--- src/rtl/synth_pkg.sv ---
// Shared types and constants for the voice allocator and its channel slots.
package synth_pkg;

  localparam int unsigned MAX_FREQ = 20000;
  localparam int unsigned PITCH_W  = $clog2(MAX_FREQ);

  typedef enum logic [1:0] {WF_SQUARE, WF_TRIANGLE, WF_SINE, WF_SAWTOOTH} waveform_t;

  typedef enum logic [1:0] {IDLE, SCAN, APPLY} alloc_state_t;

endpackage

--- src/rtl/voice_slot.sv ---
// One tone-channel slot: pitch, waveform, enable and (with VOICE_STEAL_EN) a saturating age.
module voice_slot #(
  parameter int unsigned PITCH_W = 15
`ifdef VOICE_STEAL_EN
  , parameter int unsigned AGE_W = 4
`endif
) (
  input  logic               clk,
  input  logic               rst_n,
  input  logic               load_i,
  input  logic               release_i,
  input  logic [PITCH_W-1:0] pitch_i,
  input  logic [1:0]         wf_i,
  output logic [PITCH_W-1:0] pitch_o,
  output logic [1:0]         wf_o,
  output logic               ena_o
`ifdef VOICE_STEAL_EN
  , input  logic             age_inc_i
  , output logic [AGE_W-1:0] age_o
`endif
);
  import synth_pkg::*;

  logic [PITCH_W-1:0] pitch_q, pitch_d;
  waveform_t          wf_q, wf_d;
  logic               ena_q, ena_d;

  always_comb begin
    pitch_d = pitch_q;
    wf_d    = wf_q;
    ena_d   = ena_q;
    if (load_i) begin
      pitch_d = pitch_i;
      wf_d    = waveform_t'(wf_i);
      ena_d   = 1'b1;
    end else if (release_i) begin
      ena_d   = 1'b0;
    end
  end

  always_ff @(posedge clk or negedge rst_n) begin
    if (!rst_n) begin
      pitch_q <= '0;
      wf_q    <= WF_SQUARE;
      ena_q   <= 1'b0;
    end else begin
      pitch_q <= pitch_d;
      wf_q    <= wf_d;
      ena_q   <= ena_d;
    end
  end

  assign pitch_o = pitch_q;
  assign wf_o    = wf_q;
  assign ena_o   = ena_q;

`ifdef VOICE_STEAL_EN
  logic [AGE_W-1:0] age_q, age_d;

  always_comb begin
    age_d = age_q;
    if (load_i)                       age_d = '0;
    else if (age_inc_i && age_q != '1) age_d = age_q + 1'b1;
  end

  always_ff @(posedge clk or negedge rst_n) begin
    if (!rst_n) age_q <= '0;
    else        age_q <= age_d;
  end

  assign age_o = age_q;
`endif

endmodule

--- src/rtl/voice_allocator.sv ---
// Polyphony controller: assigns note events to NUM_CH channel slots (retrigger/free/steal).
// Optional feature: define VOICE_STEAL_EN to steal the oldest channel when none are free.
module voice_allocator #(
  parameter  int unsigned NUM_CH   = 4,
  parameter  int unsigned MAX_FREQ = synth_pkg::MAX_FREQ,
  parameter  int unsigned AGE_W    = 4,
  localparam int unsigned PITCH_W  = $clog2(MAX_FREQ)
) (
  input  logic                      clk,
  input  logic                      rst_n,
  input  logic                      ev_valid,
  output logic                      ev_ready,
  input  logic                      ev_on,
  input  logic [PITCH_W-1:0]        ev_pitch,
  input  logic [1:0]                ev_waveform,
  output logic [NUM_CH*PITCH_W-1:0] ch_pitch,
  output logic [NUM_CH*2-1:0]       ch_waveform,
  output logic [NUM_CH-1:0]         ch_ena,
  output logic                      busy,
  output logic                      ev_dropped
);
  import synth_pkg::*;

  localparam int unsigned IDX_W = $clog2(NUM_CH);
  localparam logic [IDX_W-1:0] LAST_IDX = IDX_W'(NUM_CH - 1);

  if (NUM_CH < 2 || NUM_CH > 16 || AGE_W < 1 || MAX_FREQ < 2) begin : g_param_check
    $error("voice_allocator: parameter out of range");
  end

  alloc_state_t       state_q, state_d;
  logic [IDX_W-1:0]   idx_q, idx_d;
  logic               on_q, on_d;
  logic [PITCH_W-1:0] lpitch_q, lpitch_d;
  logic [1:0]         lwf_q, lwf_d;
  logic               match_ok_q, match_ok_d, free_ok_q, free_ok_d;
  logic [IDX_W-1:0]   match_q, match_d, free_q, free_d;
  logic               drop_q, drop_d;
  logic               tgt_ok;
  logic [IDX_W-1:0]   tgt;

  logic [PITCH_W-1:0] pitch_a [NUM_CH];
  logic [1:0]         wf_a    [NUM_CH];
  logic [NUM_CH-1:0]  ena_v, load_v, rel_v;

`ifdef VOICE_STEAL_EN
  logic               old_ok_q, old_ok_d;
  logic [IDX_W-1:0]   old_q, old_d;
  logic [AGE_W-1:0]   old_age_q, old_age_d;
  logic [AGE_W-1:0]   age_a [NUM_CH];
  logic [NUM_CH-1:0]  age_inc_v;
`endif

  for (genvar i = 0; i < NUM_CH; i++) begin : g_slot
    voice_slot #(
      .PITCH_W(PITCH_W)
`ifdef VOICE_STEAL_EN
      , .AGE_W(AGE_W)
`endif
    ) u_slot (
      .clk       (clk),
      .rst_n     (rst_n),
      .load_i    (load_v[i]),
      .release_i (rel_v[i]),
      .pitch_i   (lpitch_q),
      .wf_i      (lwf_q),
      .pitch_o   (pitch_a[i]),
      .wf_o      (wf_a[i]),
      .ena_o     (ena_v[i])
`ifdef VOICE_STEAL_EN
      , .age_inc_i (age_inc_v[i])
      , .age_o     (age_a[i])
`endif
    );
    assign ch_pitch[i*PITCH_W +: PITCH_W] = pitch_a[i];
    assign ch_waveform[i*2 +: 2]          = wf_a[i];
  end

  assign ch_ena     = ena_v;
  assign ev_ready   = (state_q == IDLE);
  assign busy       = (state_q != IDLE);
  assign ev_dropped = drop_q;

  always_ff @(posedge clk or negedge rst_n) begin
    if (!rst_n) begin
      state_q    <= IDLE;
      idx_q      <= '0;
      on_q       <= 1'b0;
      lpitch_q   <= '0;
      lwf_q      <= '0;
      match_ok_q <= 1'b0;
      match_q    <= '0;
      free_ok_q  <= 1'b0;
      free_q     <= '0;
      drop_q     <= 1'b0;
`ifdef VOICE_STEAL_EN
      old_ok_q   <= 1'b0;
      old_q      <= '0;
      old_age_q  <= '0;
`endif
    end else begin
      state_q    <= state_d;
      idx_q      <= idx_d;
      on_q       <= on_d;
      lpitch_q   <= lpitch_d;
      lwf_q      <= lwf_d;
      match_ok_q <= match_ok_d;
      match_q    <= match_d;
      free_ok_q  <= free_ok_d;
      free_q     <= free_d;
      drop_q     <= drop_d;
`ifdef VOICE_STEAL_EN
      old_ok_q   <= old_ok_d;
      old_q      <= old_d;
      old_age_q  <= old_age_d;
`endif
    end
  end

  always_comb begin
    state_d    = state_q;
    idx_d      = idx_q;
    on_d       = on_q;
    lpitch_d   = lpitch_q;
    lwf_d      = lwf_q;
    match_ok_d = match_ok_q;
    match_d    = match_q;
    free_ok_d  = free_ok_q;
    free_d     = free_q;
    drop_d     = 1'b0;
    load_v     = '0;
    rel_v      = '0;
    tgt_ok     = 1'b0;
    tgt        = '0;
`ifdef VOICE_STEAL_EN
    old_ok_d   = old_ok_q;
    old_d      = old_q;
    old_age_d  = old_age_q;
    age_inc_v  = '0;
`endif
    unique case (state_q)
      IDLE: begin
        if (ev_valid) begin
          on_d       = ev_on;
          lpitch_d   = ev_pitch;
          lwf_d      = ev_waveform;
          idx_d      = '0;
          match_ok_d = 1'b0;
          free_ok_d  = 1'b0;
`ifdef VOICE_STEAL_EN
          old_ok_d   = 1'b0;
`endif
          state_d    = SCAN;
        end
      end
      SCAN: begin
        // First hit wins for match/free; strict '>' keeps the lowest index on age ties.
        if (!match_ok_q && ena_v[idx_q] && pitch_a[idx_q] == lpitch_q) begin
          match_ok_d = 1'b1;
          match_d    = idx_q;
        end
        if (!free_ok_q && !ena_v[idx_q]) begin
          free_ok_d = 1'b1;
          free_d    = idx_q;
        end
`ifdef VOICE_STEAL_EN
        if (ena_v[idx_q] && (!old_ok_q || age_a[idx_q] > old_age_q)) begin
          old_ok_d  = 1'b1;
          old_d     = idx_q;
          old_age_d = age_a[idx_q];
        end
`endif
        if (idx_q == LAST_IDX) state_d = APPLY;
        else                   idx_d   = idx_q + 1'b1;
      end
      APPLY: begin
        state_d = IDLE;
        if (on_q) begin
          if (lpitch_q != '0) begin
            if (match_ok_q)     begin tgt_ok = 1'b1; tgt = match_q; end
            else if (free_ok_q) begin tgt_ok = 1'b1; tgt = free_q;  end
`ifdef VOICE_STEAL_EN
            else if (old_ok_q)  begin tgt_ok = 1'b1; tgt = old_q;   end
`endif
          end
          if (tgt_ok) begin
            load_v[tgt] = 1'b1;
`ifdef VOICE_STEAL_EN
            age_inc_v = ena_v & ~load_v;
`endif
          end else begin
            drop_d = 1'b1;
          end
        end else if (match_ok_q) begin
          rel_v[match_q] = 1'b1;
        end else begin
          drop_d = 1'b1;
        end
      end
      default: state_d = IDLE;
    endcase
  end

endmodule

--- config.mk ---
export PLATFORM = asap7
export DESIGN_NAME = voice_allocator
export DESIGN_NICKNAME = d
export VERILOG_FILES = /design/src/rtl/synth_pkg.sv /design/src/rtl/voice_slot.sv /design/src/rtl/voice_allocator.sv
export SDC_FILE = /design/constraint.sdc
export NUM_CORES = 1
export LEC_CHECK = 0
export BUFFER_PORTS_ARGS = -buffer_cell BUFx2_ASAP7_75t_R
export CAP_MARGIN = 25
export CORE_MARGIN = 1.2
export CORE_UTILIZATION = 58
export CORNER = WC
export CTS_CLUSTER_DIAMETER = 30
export DETAILED_ROUTE_END_ITERATION = 7
export PLACE_DENSITY = 0.82
export SETUP_SLACK_MARGIN = 2.0
export SYNTH_ARGS = -nofsm -noshare
export SYNTH_HDL_FRONTEND = slang
export SYNTH_SLANG_ARGS = --single-unit
--- constraint.sdc ---
# times in ps, capacitances in fF
create_clock -name clk -period 545 [get_ports clk]
set_input_delay 27.25 -clock clk [delete_from_list [all_inputs] [get_ports clk]]
set_output_delay 27.25 -clock clk [all_outputs]
set_load 5 [all_outputs]
Yosys cells after proc, flatten, opt, wreduce, memory -nomap -nowiden --
Cells that the tools add are included.
Word-level totals: input port bits 21, register bits 101, output and inout port bits 75
Operators by class: muxes and demuxes 48, add/subtract/negate cells 1, bitwise gates (word level) 1, magnitude comparators 6, reductions and logical operators 23, equal/unequal tests 9
Operators with widths (count):
- 15-bit binary-select mux with 2-bit select | 1
- 15-bit 2-to-1 mux | 2
- 4-bit 2-to-1 mux | 6
- 1-bit 2-to-1 mux | 23
- 2-bit 2-to-1 mux | 9
- 15-bit == test | 1
- 15-bit nonzero test | 1
- 2-bit nonzero test | 6
- 2-bit inequality test (second input constant) | 5
- 2-bit by 3-bit < comparator with 1-bit output (second input constant) | 3
- 3-bit AND reduction | 3
- 2-bit one-hot mux with 2 select lines | 2
- 2-bit AND reduction | 4
- 1-bit logical AND | 5
- 1-bit demux with 2-bit select | 2
- 2-bit == test (second input constant) | 2
- 2-bit by 1-bit greater-or-equal comparator with 1-bit output (second input constant) | 2
- 1-bit one-hot mux with 2 select lines | 2
- 3-bit greater-or-equal comparator (second input constant) | 1
- 1-bit zero test | 3
- 2-bit inverter with 3-bit output | 1
- 2-bit by 1-bit adder with 2-bit output (second input constant) | 1
- 1-bit binary-select mux with 2-bit select | 1
- 2-bit by 1-bit == test with 1-bit output (second input constant) | 1
- 2-bit zero test | 1

Depth between registers and ports, before layout --
Gate-level depths: netlist of the first run.
word-level depth 13, depth in mapped cells 10, depth with buffers taken out 7

By module --
A second synthesis of the first run with hierarchy kept.
Unflattened totals: cells, all modules 600, area total of the unflattened synthesis 81.036 um2
By module, submodules not included:
- voice_slot | times used 4, area an instance 11.256 um2, cells an instance 75
- voice_allocator | times used 1, area an instance 36.013 um2, cells an instance 300

Least setup slack after synthesis of the first run --
Ideal clock, no wire load.
kind register to register, start point register lpitch_q[11], end point register g_slot[0].u_slot.wf_q[0], required time 510.4 ps, setup slack 28.6 ps, path buffers 3, cell stages (with the launch flop) 11, data arrival time 481.7 ps, cells stage by stage DFFASRHQNx1 -> BUFx6f -> AND4x1 -> AND5x1 -> AND5x2 -> NOR3x2 -> OA21x2 -> BUFx12f -> BUFx12f -> NAND2x1 -> OA21x2
Between the ends: word-level cells in the longest chain between the ends 11
Ends and longest elaborated chain:
- from (decl) | RTL line voice_allocator.sv:34 | logic [PITCH_W-1:0] lpitch_q, lpitch_d;
- from (signal assigned) | RTL line voice_allocator.sv:105 | lpitch_q <= lpitch_d;
- 15-bit nonzero test * | RTL line voice_allocator.sv:179 | if (lpitch_q != '0) begin
- 2-bit 2-to-1 mux | RTL line voice_allocator.sv:179
- 2-bit 2-to-1 mux | RTL line voice_allocator.sv:178 | if (on_q) begin
- 2-bit 2-to-1 mux | RTL line voice_allocator.sv:141 | unique case (state_q)
- 2-bit by 3-bit < comparator with 1-bit output (not written as such) or 2-bit by 1-bit greater-or-equal comparator with 1-bit output (tied branches) | RTL line voice_allocator.sv:187 | load_v[tgt] = 1'b1;
- 1-bit logical AND (not written as such) | RTL line voice_allocator.sv:187
- 1-bit 2-to-1 mux (not written as such) | RTL line voice_allocator.sv:187
- 1-bit demux with 2-bit select | RTL line voice_allocator.sv:187
- 4-bit 2-to-1 mux * | RTL line voice_allocator.sv:186 | if (tgt_ok) begin
- 4-bit 2-to-1 mux * | RTL line voice_allocator.sv:178
- 4-bit 2-to-1 mux * | RTL line voice_allocator.sv:141
- to (signal assigned) | RTL line voice_slot.sv:48 | wf_q <= wf_d;
- to (decl) | RTL line voice_slot.sv:25 | waveform_t wf_q, wf_d;
Mark *: on every way between the ends. The rest lies on a longest branch, timed or not. The select of a mux whose other input is x is not followed. A chain may end at the register's enable or synchronous reset.

Worst setup path in the final report of the first run --
start point register idx_q[0], end point register match_q[1]
Between the ends: word-level cells in the longest chain between the ends 7
Ends and longest elaborated chain:
- from (decl) | RTL line voice_allocator.sv:32 | logic [IDX_W-1:0] idx_q, idx_d;
- from (signal assigned) | RTL line voice_allocator.sv:103 | idx_q <= idx_d;
- 2-bit inverter with 3-bit output (not written as such) | RTL line voice_allocator.sv:158 | if (!match_ok_q && ena_v[idx_q] && pitch_a[idx_q] == lpitch_q) begin
- 15-bit binary-select mux with 2-bit select | RTL line voice_allocator.sv:158
- 15-bit 2-to-1 mux (not written as such) (2 in a row) | RTL line voice_allocator.sv:158
- 15-bit == test | RTL line voice_allocator.sv:158
- 1-bit logical AND * | RTL line voice_allocator.sv:158
- 2-bit AND reduction (no source line) *
- to (signal assigned) | RTL line voice_allocator.sv:108 | match_q <= match_d;
- to (decl) | RTL line voice_allocator.sv:37 | logic [IDX_W-1:0] match_q, match_d, free_q, free_d;
Marked as above.

==> summary.md, run 1 <==
| Metric | Value |
|---|---|
| Routed wl M4 | `292 microns` |
| Area used by multi-input combinational logic | `38.0 sq um` |
| Worst hold path startpoint | `ev_pitch[13]` |
| Number of storage elements in the synthesis netlist | `between 100 and 150` |
| Type of origin of the critical path | `flip-flop` |
| RSZ-0062 raised after global routing | `true` |
| Drt total wl | `2080 microns` |
| Adder and majority gate portion of the synthesized area | `0` |
| Hold-critical path endpoint | `lpitch_q[13]$_DFFE_PN0P_` |
| Max Buffers Root-to-Sink | `2` |
| Most common cell in the netlist | `DFFASRHQNx1` |
| Final Net Count | `889` |
| Root buffer selected by CTS | `BUFx4` |
| Hold-critical path depth | `4` |
| Pin count of the biggest net entering global routing | `49` |
| Die Y-Extent | `14.5 microns` |
| Overall fraction of global-route tracks in use | `0.120` |
| Antenna violation net count after detailed routing | `0` |
| Storage element area | `38.3 sq um` |
| Actual slew at the worst max-slew pin | `roughly 130 ps` |
| Hold Path Class | `input port to flip-flop` |
| Dominant combinational cell family by area after synthesis | `simple AND/OR/NAND/NOR gates` |
| Category of the most critical setup path | `flip-flop to flip-flop` |
| Wire length of the first global-routing pass | `between 3000 and 4000 microns` |
| MaxCap Viol Count | `0` |
| Number of filler cells placed in the layout | `691` |
| Worst-case setup margin in the final layout | `-4.52 ps` |
| Number of distinct standard cells referenced by the synthesized netlist | `37` |
| Pre-CTS setup slack | `-14.4 ps` |
| Power per unit of standard cell area | `9480 mW/mm^2` |
| Die X | `14.5 microns` |
| Number of hold violations in the final report | `0` |
| Layout overhead on the synthesized area | `23.3%` |
| Endpoints failing setup | `1` |
| Mean number of vias per cell | `7.10` |
| Xor/xnor cell area share of the yosys netlist | `0.00565` |
| Clock tree from TritonCTS | `built` |
| Via count | `6819` |
| Antenna diode count | `0` |
| Synthesized-area fraction occupied by and/or/nand/nor cells | `0.231` |
| I/O pin count | `96` |
| Crit path required time | `614 ps` |
| R2R depth | `11` |
| M2 WL | `approximately 630 microns` |
| Count of routing violations after the opening detailed-route iteration | `139` |
| Synthesized instance count | `615` |
| Number of I/O port buffers | `95` |
| Part of the Yosys area used for sequential elements | `0.450` |
| Crit path DAT | `619 ps` |
| CTS buffer count | `9` |
| Routed length on M3 | `1080 microns` |
| Most common library cells after synthesis | `DFFASRHQNx1, INVx1, NAND2x1, OA21x2, AO21x1` |
| Fraction of synthesized cell area taken by the top area cell type | `0.450` |
| Proportion of layout cells with a drive suffix above 1 | `0.393` |
| Nature of the critical path endpoint | `flip-flop` |
| Async SR Flop Fraction | `1.00` |
| Average cell area after synthesis | `0.138 sq um` |
| Clock-pin slew on the worst setup and hold paths | `47 ps` |
| Remaining max-slew budget at the tightest pin | `0.601` |
| Synth warn | `1` |
| Total gr overflow | `0` |
| Failing checks | `setup timing` |
| Weighted congestion at the end of routability-driven global placement | `0.624` |
| Clock network latency to the later pin of the worst-skew pair | `100 ps` |
| Final hold slack | `5.46 ps` |
| Maximum vdd ir drop | `0.00254 V` |
| Leading register cell type out of synthesis | `DFFASRHQNx1` |
| Post-route fraction of the period consumed by the critical path | `1.01` |
| Reg-to-reg startpoint | `idx_q[0]$_DFFE_PN0P_` |
| Detailed-router iteration count before antenna repair | `4` |
| Peak fanout along the critical path | `6` |
| Worst Clk Skew | `8.91 ps` |
| Core area | `around 140 sq um` |
| Drc violations | `0` |
| Clock Sinks | `between 100 and 150` |
| Initial cell density of the core | `0.595` |
| Number of global-route vias before repair | `6236` |
| HPWL after detailed placement | `1470 microns` |
| Drt wl/cell | `2.16 microns` |
| Shortest period the worst path allows | `550 ps` |
| FP Rows | `44` |
| Number of pins with negative max-slew slack in the final report | `0` |
| Die Footprint | `211 sq um` |
| H-tree levels | `3` |
| Area leader, netlist | `DFFASRHQNx1` |
| Complex-gate fraction of the synthesized area | `0.207` |
| Cell types with the largest area share after synthesis | `DFFASRHQNx1, OA21x2, NAND2x1` |
| TNS Setup | `-4.52 ps` |
| Max frequency | `about 1800 MHz` |
| Synthesized area | `85.1 sq um` |
| Outcome | `complete, but fails checks` |
| Reg2Reg Capture Point | `match_q[1]$_DFFE_PN0P_` |
| Worst R2R Setup Slack | `-5 ps` |
| Leak Pwr | `1.12 uW` |
## layout by cell type, fill, tap and decap left out, types with 17 or more instances in the layout
| cell | instances |
|---|---|
| BUFx2 | 172 |
| DFFASRHQNx1 | 101 |
| TIEHIx1 | 101 |
| INVx1 | 87 |
| NAND2x1 | 80 |
| OA21x2 | 75 |
| AO21x1 | 41 |
| NOR2x1 | 21 |
| OR3x1 | 21 |
| AND2x2 | 20 |
| OA211x2 | 20 |
| AND3x1 | 17 |
## worst max-delay path, stage by stage, from the launching register on
cell and delay (ps):
DFFASRHQNx1 97, BUFx3 42, BUFx12f 31, BUFx12f 27
NAND2x2 10, OA211x2 64, BUFx3 35, OAI21x1 16
AND5x1 55, AND4x1 49, AND5x2 55, OA21x2 34
## layout make-up
| type | count | share of cell area |
|---|---|---|
| sequential | 101 | 0.365 |
| multi-input combinational | 373 | 0.362 |
| timing repair buffer | 193 | 0.148 |
| tie | 101 | 0.0421 |
| inverter | 89 | 0.0378 |
| tap | 88 | 0.0244 |
| clock buffer | 13 | 0.0160 |
| clock inverter | 3 | 0.00458 |
## sequential cells by signal, indices dropped and copies added, names as in the netlist
register               flops
state_q                    2
match_ok_q                 1
lwf_q                      2
free_ok_q                  1
match_q                    2
on_q                       1
g_slot.u_slot.ena_o        4
ev_dropped                 1
free_q                     2
g_slot.u_slot.pitch_o     60
idx_q                      2
g_slot.u_slot.wf_o         8
lpitch_q                  15
## stage by stage
| step | cell area (sq um) | total power, uW | cells | util |
|---|---|---|---|---|
| after floorplan | 89.5 | 752 | 715 | - |
| after CTS | 104 | 984 | 952 | 0.729 |
| after detailed placement | 97.7 | 850 | 890 | 0.683 |
| after global routing | 105 | 1020 | 961 | 0.734 |
| after global placement | 97.7 | 844 | 890 | 0.683 |
| final | 105 | 995 | 961 | 0.734 |
## cell families (layout without fill, tap and decap cells)
| logic type | after synthesis | count (layout) |
|---|---|---|
| buffers and inverters | 140 | 298 |
| flip-flops | 101 | 101 |
| AND/OR/NAND/NOR | 203 | 203 |
| XOR/XNOR | 3 | 3 |
| AO/OA/AOI/OAI | 167 | 167 |
| other | 1 | 101 |
## repair_timing
action,CTS,global route
endpoints found under the hold margin,78,7
setup buffers,7,2
hold buffers,36,7
cloned,3,0
endpoints found under the setup margin,3,3
pin swaps,11,7
## where the power goes
part	internal, uW	leakage, uW	switching [uW]
Sequential	226	0.208	44.5
Combinational	268	0.875	350
Clock	47.5	0.0343	57.8
Total	542	1.12	452
## worst max-delay path by stage
stage	cells past startpoint	slack, ps	endpoint	startpoint
floorplan	10	29	g_slot[0].u_slot.wf_o[0]$_DFFE_PN0P_	lpitch_q[11]$_DFFE_PN0P_
global route	11	-10	match_q[1]$_DFFE_PN0P_	idx_q[0]$_DFFE_PN0P_
global placement	8	-6	match_q[1]$_DFFE_PN0P_	idx_q[0]$_DFFE_PN0P_
detailed placement	8	-14	match_q[0]$_DFFE_PN0P_	idx_q[0]$_DFFE_PN0P_
CTS	10	0.2	match_q[1]$_DFFE_PN0P_	idx_q[0]$_DFFE_PN0P_
finish	11	-5	match_q[1]$_DFFE_PN0P_	idx_q[0]$_DFFE_PN0P_
## layer usage
layer,share of wire,global-route usage,vias up
M5,0.036,0.0328,0
M3,0.52,0.260,595
M7,0,0,-
M6,0,0,0
M1,-,-,2421
M4,0.14,0.0338,92
M2,0.30,0.255,3711
No activity file was read; power rests on OpenSTA's default activity.
==> run 2: changes to the inputs <==
- BUFFER_PORTS_ARGS: -buffer_cell BUFx2_ASAP7_75t_R -> not set
- CORE_UTILIZATION: 58 -> 60
- DONT_BUFFER_PORTS: not set -> 1
- PLACE_DENSITY: 0.82 -> 0.78
==> run 2 against run 1 <==
Hold slack gained 3.2 ps. Non-clock buffer count shrank 43. Total power shrank 3.1%. Via count shrank 3.7%. The run now ends clean. Highest routed layer is now M6. Setup slack gained 8.4 ps.
==> summary.md, run 2 (synthesis results as in run 1) <==
| Metric | Value |
|---|---|
| Clock-pin slew on the worst setup and hold paths | `48 ps (was 47 ps)` |
| GR M3 Demand/Resource | `0.253 (was 0.260)` |
| Antenna violation net count after detailed routing | `0 (unchanged)` |
| Slowest cell delay on critical path | `102 ps (was 97 ps)` |
| Final hold slack | `8.62 ps (was 5.46 ps)` |
| Overall fraction of global-route tracks in use | `0.120 (about the same)` |
| I/O pin count | `96 (unchanged)` |
| Wire length of the first global-routing pass | `3120 microns (was 3170 microns)` |
| Most heavily used metal layer in global routing | `M2 (was M3)` |
| Final core utilization | `0.738 (was 0.734)` |
| Largest register FFs | `60 (unchanged)` |
| Type of origin of the critical path | `flip-flop (unchanged)` |
| Clock Sinks | `101 (unchanged)` |
| Die Footprint | `205 sq um (was 211 sq um)` |
| Weighted congestion at the end of routability-driven global placement | `0.612 (was 0.624)` |
| Max Buffers Root-to-Sink | `2 (unchanged)` |
| Crit path DAT | `639 ps (was 619 ps)` |
| Critical Path Slowest Stage Cell | `DFFASRHQNx1 (unchanged)` |
| Power per unit of standard cell area | `9530 mW/mm^2 (was 9480 mW/mm^2)` |
| Peak fanout along the critical path | `7 (was 6)` |
| Shortest period the worst path allows | `541 ps (was 550 ps)` |
| HPWL after detailed placement | `1440 microns (was 1470 microns)` |
| Clock network latency to the later pin of the worst-skew pair | `102 ps (was 100 ps)` |
| M4 Resource Use GR | `0.0468 (was 0.0338)` |
| Nature of the critical path endpoint | `flip-flop (unchanged)` |
| Number of hold violations in the final report | `0 (unchanged)` |
| Global-route M2 utilization | `0.256 (was 0.255)` |
| Die Y-Extent | `14.3 microns (was 14.5 microns)` |
| Root buffer selected by CTS | `BUFx4 (unchanged)` |
| MaxCap Viol Count | `0 (unchanged)` |
| TNS Setup | `0 ps (was -4.52 ps)` |
| Via count | `6568 (was 6819)` |
| FP Rows | `43 (was 44)` |
| Pre-CTS setup slack | `0.764 ps (was -14.4 ps)` |
| Worst Clk Skew | `9.00 ps (was 8.91 ps)` |
| Post-Place Cells | `821 (was 890)` |
| RSZ-0062 raised after global routing | `true (unchanged)` |
| Category of the most critical setup path | `flip-flop to flip-flop (unchanged)` |
| Crit path required time | `643 ps (was 614 ps)` |
| Remaining max-slew budget at the tightest pin | `0.267 (was 0.601)` |
| Number of global-route vias before repair | `5938 (was 6236)` |
| Drt total wl | `2030 microns (was 2080 microns)` |
| Total gr overflow | `0 (unchanged)` |
| Drt wl/cell | `2.22 microns (was 2.16 microns)` |
| Crit. Startpoint | `idx_q[0]$_DFFE_PN0P_ (unchanged)` |
| Leading cell type in the layout, fill and taps excluded | `BUFx2 (unchanged)` |
| Post-route fraction of the period consumed by the critical path | `0.993 (was 1.01)` |
| Pin count of the biggest net entering global routing | `102 (was 49)` |
| Maximum vdd ir drop | `0.00436 V (was 0.00254 V)` |
| Worst hold path startpoint | `ev_pitch[1] (was ev_pitch[13])` |
| Clock tree from TritonCTS | `built (unchanged)` |
| Outcome | `complete, no violations (was complete, but fails checks)` |
| Proportion of layout cells with a drive suffix above 1 | `0.363 (was 0.393)` |
| Mean number of vias per cell | `7.17 (was 7.10)` |
| H-tree levels | `3 (unchanged)` |
| Antenna diode count | `0 (unchanged)` |
| Detailed-router iteration count before antenna repair | `4 (unchanged)` |
| Worst R2R Setup Slack | `4 ps (was -5 ps)` |
| Endpoints failing setup | `0 (was 1)` |
| Max frequency | `1850 MHz (was 1820 MHz)` |
| Count of routing violations after the opening detailed-route iteration | `140 (was 139)` |
| Worst-case setup margin in the final layout | `3.88 ps (was -4.52 ps)` |
| CTS buffer count | `9 (unchanged)` |
| Actual slew at the worst max-slew pin | `235 ps (was 128 ps)` |
| Drc violations | `0 (unchanged)` |
| Cells along the critical path | `BUFx6f -> BUFx12f -> AND2x2 -> AO21x1 -> AO22x2 -> OR5x1 -> OR5x1 -> OR4x1 -> OA21x2 (was BUFx3 -> BUFx12f -> BUFx12f -> NAND2x2 -> OA211x2 -> BUFx3 -> OAI21x1 -> AND5x1 -> AND4x1 -> AND5x2 -> OA21x2)` |
| Commonest non-fill, non-tap cells in the layout | `BUFx2, DFFASRHQNx1, TIEHIx1 (unchanged)` |
| Final Net Count | `846 (was 889)` |
| Die X | `14.3 microns (was 14.5 microns)` |
| Most frequent cell on the critical path | `OR5x1` |
| Hold Path Class | `input port to flip-flop (unchanged)` |
| Core area | `137 sq um (was 143 sq um)` |
| Number of pins with negative max-slew slack in the final report | `0 (unchanged)` |
| Number of I/O port buffers | `0 (was 95)` |
| Leak Pwr | `1.04 uW (was 1.12 uW)` |
| Layout overhead on the synthesized area | `18.9% (was 23.3%)` |
| Reg-to-reg startpoint | `idx_q[0]$_DFFE_PN0P_ (unchanged)` |
| Initial cell density of the core | `0.620 (was 0.595)` |
| Number of standard cells in the final layout excluding fillers | `916 (was 961)` |
==> run 2: changes by cell type in the layout (fill, tap and decap cells not counted), sizes merged <==
cell / change
BUF: -46
INV: +3
==> run 2: path summary, 6_finish.rpt <==
path | end | cells after the start
max | match_q[1]$_DFFE_PN0P_ | 9
min | lpitch_q[1]$_DFFE_PN0P_ | 4
max reg2reg | match_q[1]$_DFFE_PN0P_ | 9
min reg2reg | g_slot[1].u_slot.pitch_o[3]$_DFFE_PN0P_ | 1
max in group asynchronous | lpitch_q[10]$_DFFE_PN0P_ | 4
min in group asynchronous | g_slot[3].u_slot.pitch_o[3]$_DFFE_PN0P_ | 4
==> run 2: critical path: cells and delay by family, from the launching register on <==
kind	cells	cell delay, ps
flip-flops	1	102
AO/OA/AOI/OAI	3	114
buffers and inverters	2	73
AND/OR/NAND/NOR	4	243
==> run 2: final cells by class <==
class | instances | area [sq um]
Sequential cell | 101 | 38.3
Multi-Input combinational cell | 373 | 38.0
Fill cell | 687 | 36.0
Timing Repair Buffer | 150 | 12.3
Tie cell | 101 | 4.42
Inverter | 89 | 3.95
Tap cell | 86 | 2.51
Clock buffer | 10 | 0.991
Clock inverter | 6 | 0.773
==> run 2: metrics by stage <==
step           area (sq um)  power (uW)
5_1_grt                 101         995
2_1_floorplan          89.5         752
3_3_place_gp           92.8         816
3_5_place_dp           92.8         822
6_report                101         965
4_1_cts                99.9         944
==> run 2: power breakdown <==
part	internal, uW	switching (uW)
Sequential	226	50.5
Combinational	256	340
Clock	30.1	60.8
Total	512	451
==> run 2: metal layers <==
metal | wire length, microns | share of wire
M2 | 601 | 0.30
M6 | 1 | 0.00049
M3 | 1040 | 0.51
M7 | 0 | 0
M4 | 316 | 0.16
M5 | 71 | 0.035
==> run 2: repair_timing <==
| action | in CTS | in global routing |
|---|---|---|
| setup endpoints to repair | 3 | 3 |
| hold endpoints to repair | 119 | 10 |
| setup buffers | 1 | 5 |
| gates cloned | 2 | 1 |
| pin swaps | 1 | 6 |
| hold buffers | 61 | 9 |
==> run 3: changes to the inputs <==
- CORE_UTILIZATION: 60 -> 64
- PLACE_DENSITY: 0.78 -> 0.82
==> run 3 against run 2 <==
Sequential cell count unchanged. The run now ends with setup timing unresolved. Cell area increased by 0.13%. Fmax decreased by 1.1%. Non-clock buffer count decreased by 10. Via count increased by 0.32%. First-iteration DRC count increased by 33%. Critical path type unchanged. Clock power increased by 17%.
==> summary.md, run 3 (synthesis results as in run 1) <==
| Metric | Value |
|---|---|
| Outcome | `complete, but fails checks (was complete, no violations)` |
| Failing checks | `setup timing` |
| Number of global-route vias before repair | `5851 (was 5938)` |
| Final Net Count | `836 (was 846)` |
| Shortest period the worst path allows | `547 ps (was 541 ps)` |
| Crit. Startpoint | `idx_q[0]$_DFFE_PN0P_ (unchanged)` |
| Final hold slack | `5.04 ps (was 8.62 ps)` |
| MaxCap Viol Count | `0 (unchanged)` |
| Overall fraction of global-route tracks in use | `0.125 (was 0.120)` |
| Clock Sinks | `101 (unchanged)` |
| Number of hold violations in the final report | `0 (unchanged)` |
| Reg-to-reg startpoint | `idx_q[0]$_DFFE_PN0P_ (unchanged)` |
| Worst-case setup margin in the final layout | `-2.16 ps (was 3.88 ps)` |
| Actual slew at the worst max-slew pin | `259 ps (was 235 ps)` |
| HPWL after detailed placement | `1410 microns (was 1440 microns)` |
| Die Y-Extent | `13.9 microns (was 14.3 microns)` |
| Wire length of the first global-routing pass | `3060 microns (was 3120 microns)` |
| I/O pin count | `96 (unchanged)` |
| Remaining max-slew budget at the tightest pin | `0.191 (was 0.267)` |
| Max frequency | `1830 MHz (was 1850 MHz)` |
| Worst hold path startpoint | `ev_pitch[12] (was ev_pitch[1])` |
| Endpoints failing setup | `2 (was 0)` |
| Drc violations | `0 (unchanged)` |
| FP Rows | `42 (was 43)` |
| Drt total wl | `2030 microns (about the same)` |
| Leading cell type in the layout, fill and taps excluded | `BUFx2 (unchanged)` |
| Root buffer selected by CTS | `BUFx4 (unchanged)` |
| Crit path required time | `619 ps (was 643 ps)` |
| Leak Pwr | `1.05 uW (was 1.04 uW)` |
| Via count | `6589 (was 6568)` |
| Number of filler cells placed in the layout | `625 (was 687)` |
| Nature of the critical path endpoint | `flip-flop (unchanged)` |
| Count of routing violations after the opening detailed-route iteration | `186 (was 140)` |
| Layout overhead on the synthesized area | `19.1% (was 18.9%)` |
| Commonest non-fill, non-tap cells in the layout | `BUFx2, DFFASRHQNx1, TIEHIx1 (unchanged)` |
| Category of the most critical setup path | `flip-flop to flip-flop (unchanged)` |
| Mean number of vias per cell | `7.29 (was 7.17)` |
| Post-route fraction of the period consumed by the critical path | `1.00 (was 0.993)` |
| Initial cell density of the core | `0.656 (was 0.620)` |
| Power per unit of standard cell area | `9770 mW/mm^2 (was 9530 mW/mm^2)` |
| Die X | `13.9 microns (was 14.3 microns)` |
| Drt wl/cell | `2.25 microns (was 2.22 microns)` |
| Core area | `130 sq um (was 137 sq um)` |
| Routed length on M3 | `1050 microns (was 1040 microns)` |
| Number of pins with negative max-slew slack in the final report | `0 (unchanged)` |
| Antenna diode count | `0 (unchanged)` |
| Clock-pin slew on the worst setup and hold paths | `44 ps (was 48 ps)` |
| Die Footprint | `194 sq um (was 205 sq um)` |
| Crit path DAT | `621 ps (was 639 ps)` |
| Critical Path Slowest Stage Cell | `DFFASRHQNx1 (unchanged)` |
| Largest register FFs | `60 (unchanged)` |
| Worst Clk Skew | `8.14 ps (was 9.00 ps)` |
| H-tree levels | `3 (unchanged)` |
| Antenna violation net count after detailed routing | `0 (unchanged)` |
| Maximum vdd ir drop | `0.00445 V (was 0.00436 V)` |
| Slowest cell delay on critical path | `112 ps (was 102 ps)` |
| Clock tree from TritonCTS | `built (unchanged)` |
| Total gr overflow | `0 (unchanged)` |
| Routed wl M4 | `326 microns (was 316 microns)` |
| RSZ-0062 raised after global routing | `true (unchanged)` |
| Hold Path Class | `input port to flip-flop (unchanged)` |
| TNS Setup | `-3.82 ps (was 0 ps)` |
| Peak fanout along the critical path | `7 (unchanged)` |
| Pin count of the biggest net entering global routing | `102 (unchanged)` |
| Proportion of layout cells with a drive suffix above 1 | `0.354 (was 0.363)` |
| Cells along the critical path | `BUFx10 -> BUFx12f -> BUFx4f -> NAND2x1 -> OA211x2 -> OR3x1 -> AND5x1 -> AND4x1 -> AND5x2 -> OA21x2 (was BUFx6f -> BUFx12f -> AND2x2 -> AO21x1 -> AO22x2 -> OR5x1 -> OR5x1 -> OR4x1 -> OA21x2)` |
| Max Buffers Root-to-Sink | `2 (unchanged)` |
| CTS buffer count | `9 (unchanged)` |
| Detailed-router iteration count before antenna repair | `4 (unchanged)` |
| Weighted congestion at the end of routability-driven global placement | `0.656 (was 0.612)` |
| Type of origin of the critical path | `flip-flop (unchanged)` |
| Number of I/O port buffers | `0 (unchanged)` |
| M2 WL | `580 microns (was 601 microns)` |
| Clock network latency to the later pin of the worst-skew pair | `99 ps (was 102 ps)` |
==> run 3: worst paths after layout <==
kind / endpoint / slack (ps) / depth (start not counted)
setup / recovery: match_q[0]$_DFFE_PN0P_ / -2 / 10
hold / removal: lpitch_q[12]$_DFFE_PN0P_ / 5 / 4
setup reg to reg: match_q[0]$_DFFE_PN0P_ / -2 / 10
hold reg to reg: g_slot[1].u_slot.wf_o[0]$_DFFE_PN0P_ / 83 / 1
max in group asynchronous: g_slot[1].u_slot.pitch_o[0]$_DFFE_PN0P_ / 433 / 4
min in group asynchronous: g_slot[2].u_slot.ena_o$_DFFE_PN0P_ / 19 / 4
==> run 3: final cells by class <==
cell class | instances | area, sq um | area share
tie cells | 101 | 4.42 | 0.0436
clock inverters | 3 | 0.292 | 0.00288
inverters | 89 | 3.94 | 0.0388
well taps | 84 | 2.45 | 0.0242
repair buffers | 140 | 12.3 | 0.122
flip-flops and latches | 101 | 38.3 | 0.378
multi-input cells | 373 | 38.0 | 0.375
clock buffers | 13 | 1.68 | 0.0165
==> run 3: metrics by stage <==
step           cell area (sq um)   util  setup WS, ps  total power, uW  std cells
2_1_floorplan               89.5      -          28.6              752        715
3_3_place_gp                92.7  0.714          4.16              813        819
3_5_place_dp                92.7  0.714        -0.807              820        819
4_1_cts                      100  0.771        0.0831              968        891
5_1_grt                      101  0.781         -5.16             1020        904
6_report                     101  0.781         -2.16              991        904
==> run 3: report_power, final <==
part	internal, uW	total, uW	leakage [uW]	switching, uW
Sequential	226	278	0.208	52.0
Combinational	265	607	0.812	341
Clock	47.7	106	0.0349	58.3
==> run 3: critical path, delay by kind of cell, from the launching register on <==
| kind | cells | cell delay (ps) |
|---|---|---|
| AND/OR/NAND/NOR | 5 | 217 |
| flip-flops | 1 | 112 |
| AO/OA/AOI/OAI | 2 | 77 |
| buffers and inverters | 3 | 114 |
==> run 3: layer usage <==
metal  vias to the layer above  global-route usage  share of wire
M6                           2                   0              0
M5                           2              0.0346          0.037
M1                        2315                   -              -
M3                         655               0.268           0.52
M2                        3517               0.265           0.29
M7                           -                   0              0
M4                          98              0.0423           0.16
==> run 3: repair_timing <==
item / CTS / global route
setup endpoints to repair: 3 / 3
setup buffers: 1 / 7
hold buffers: 52 / 7
endpoints found under the hold margin: 119 / 8
cloned: 3 / 0
pin swaps: 10 / 10
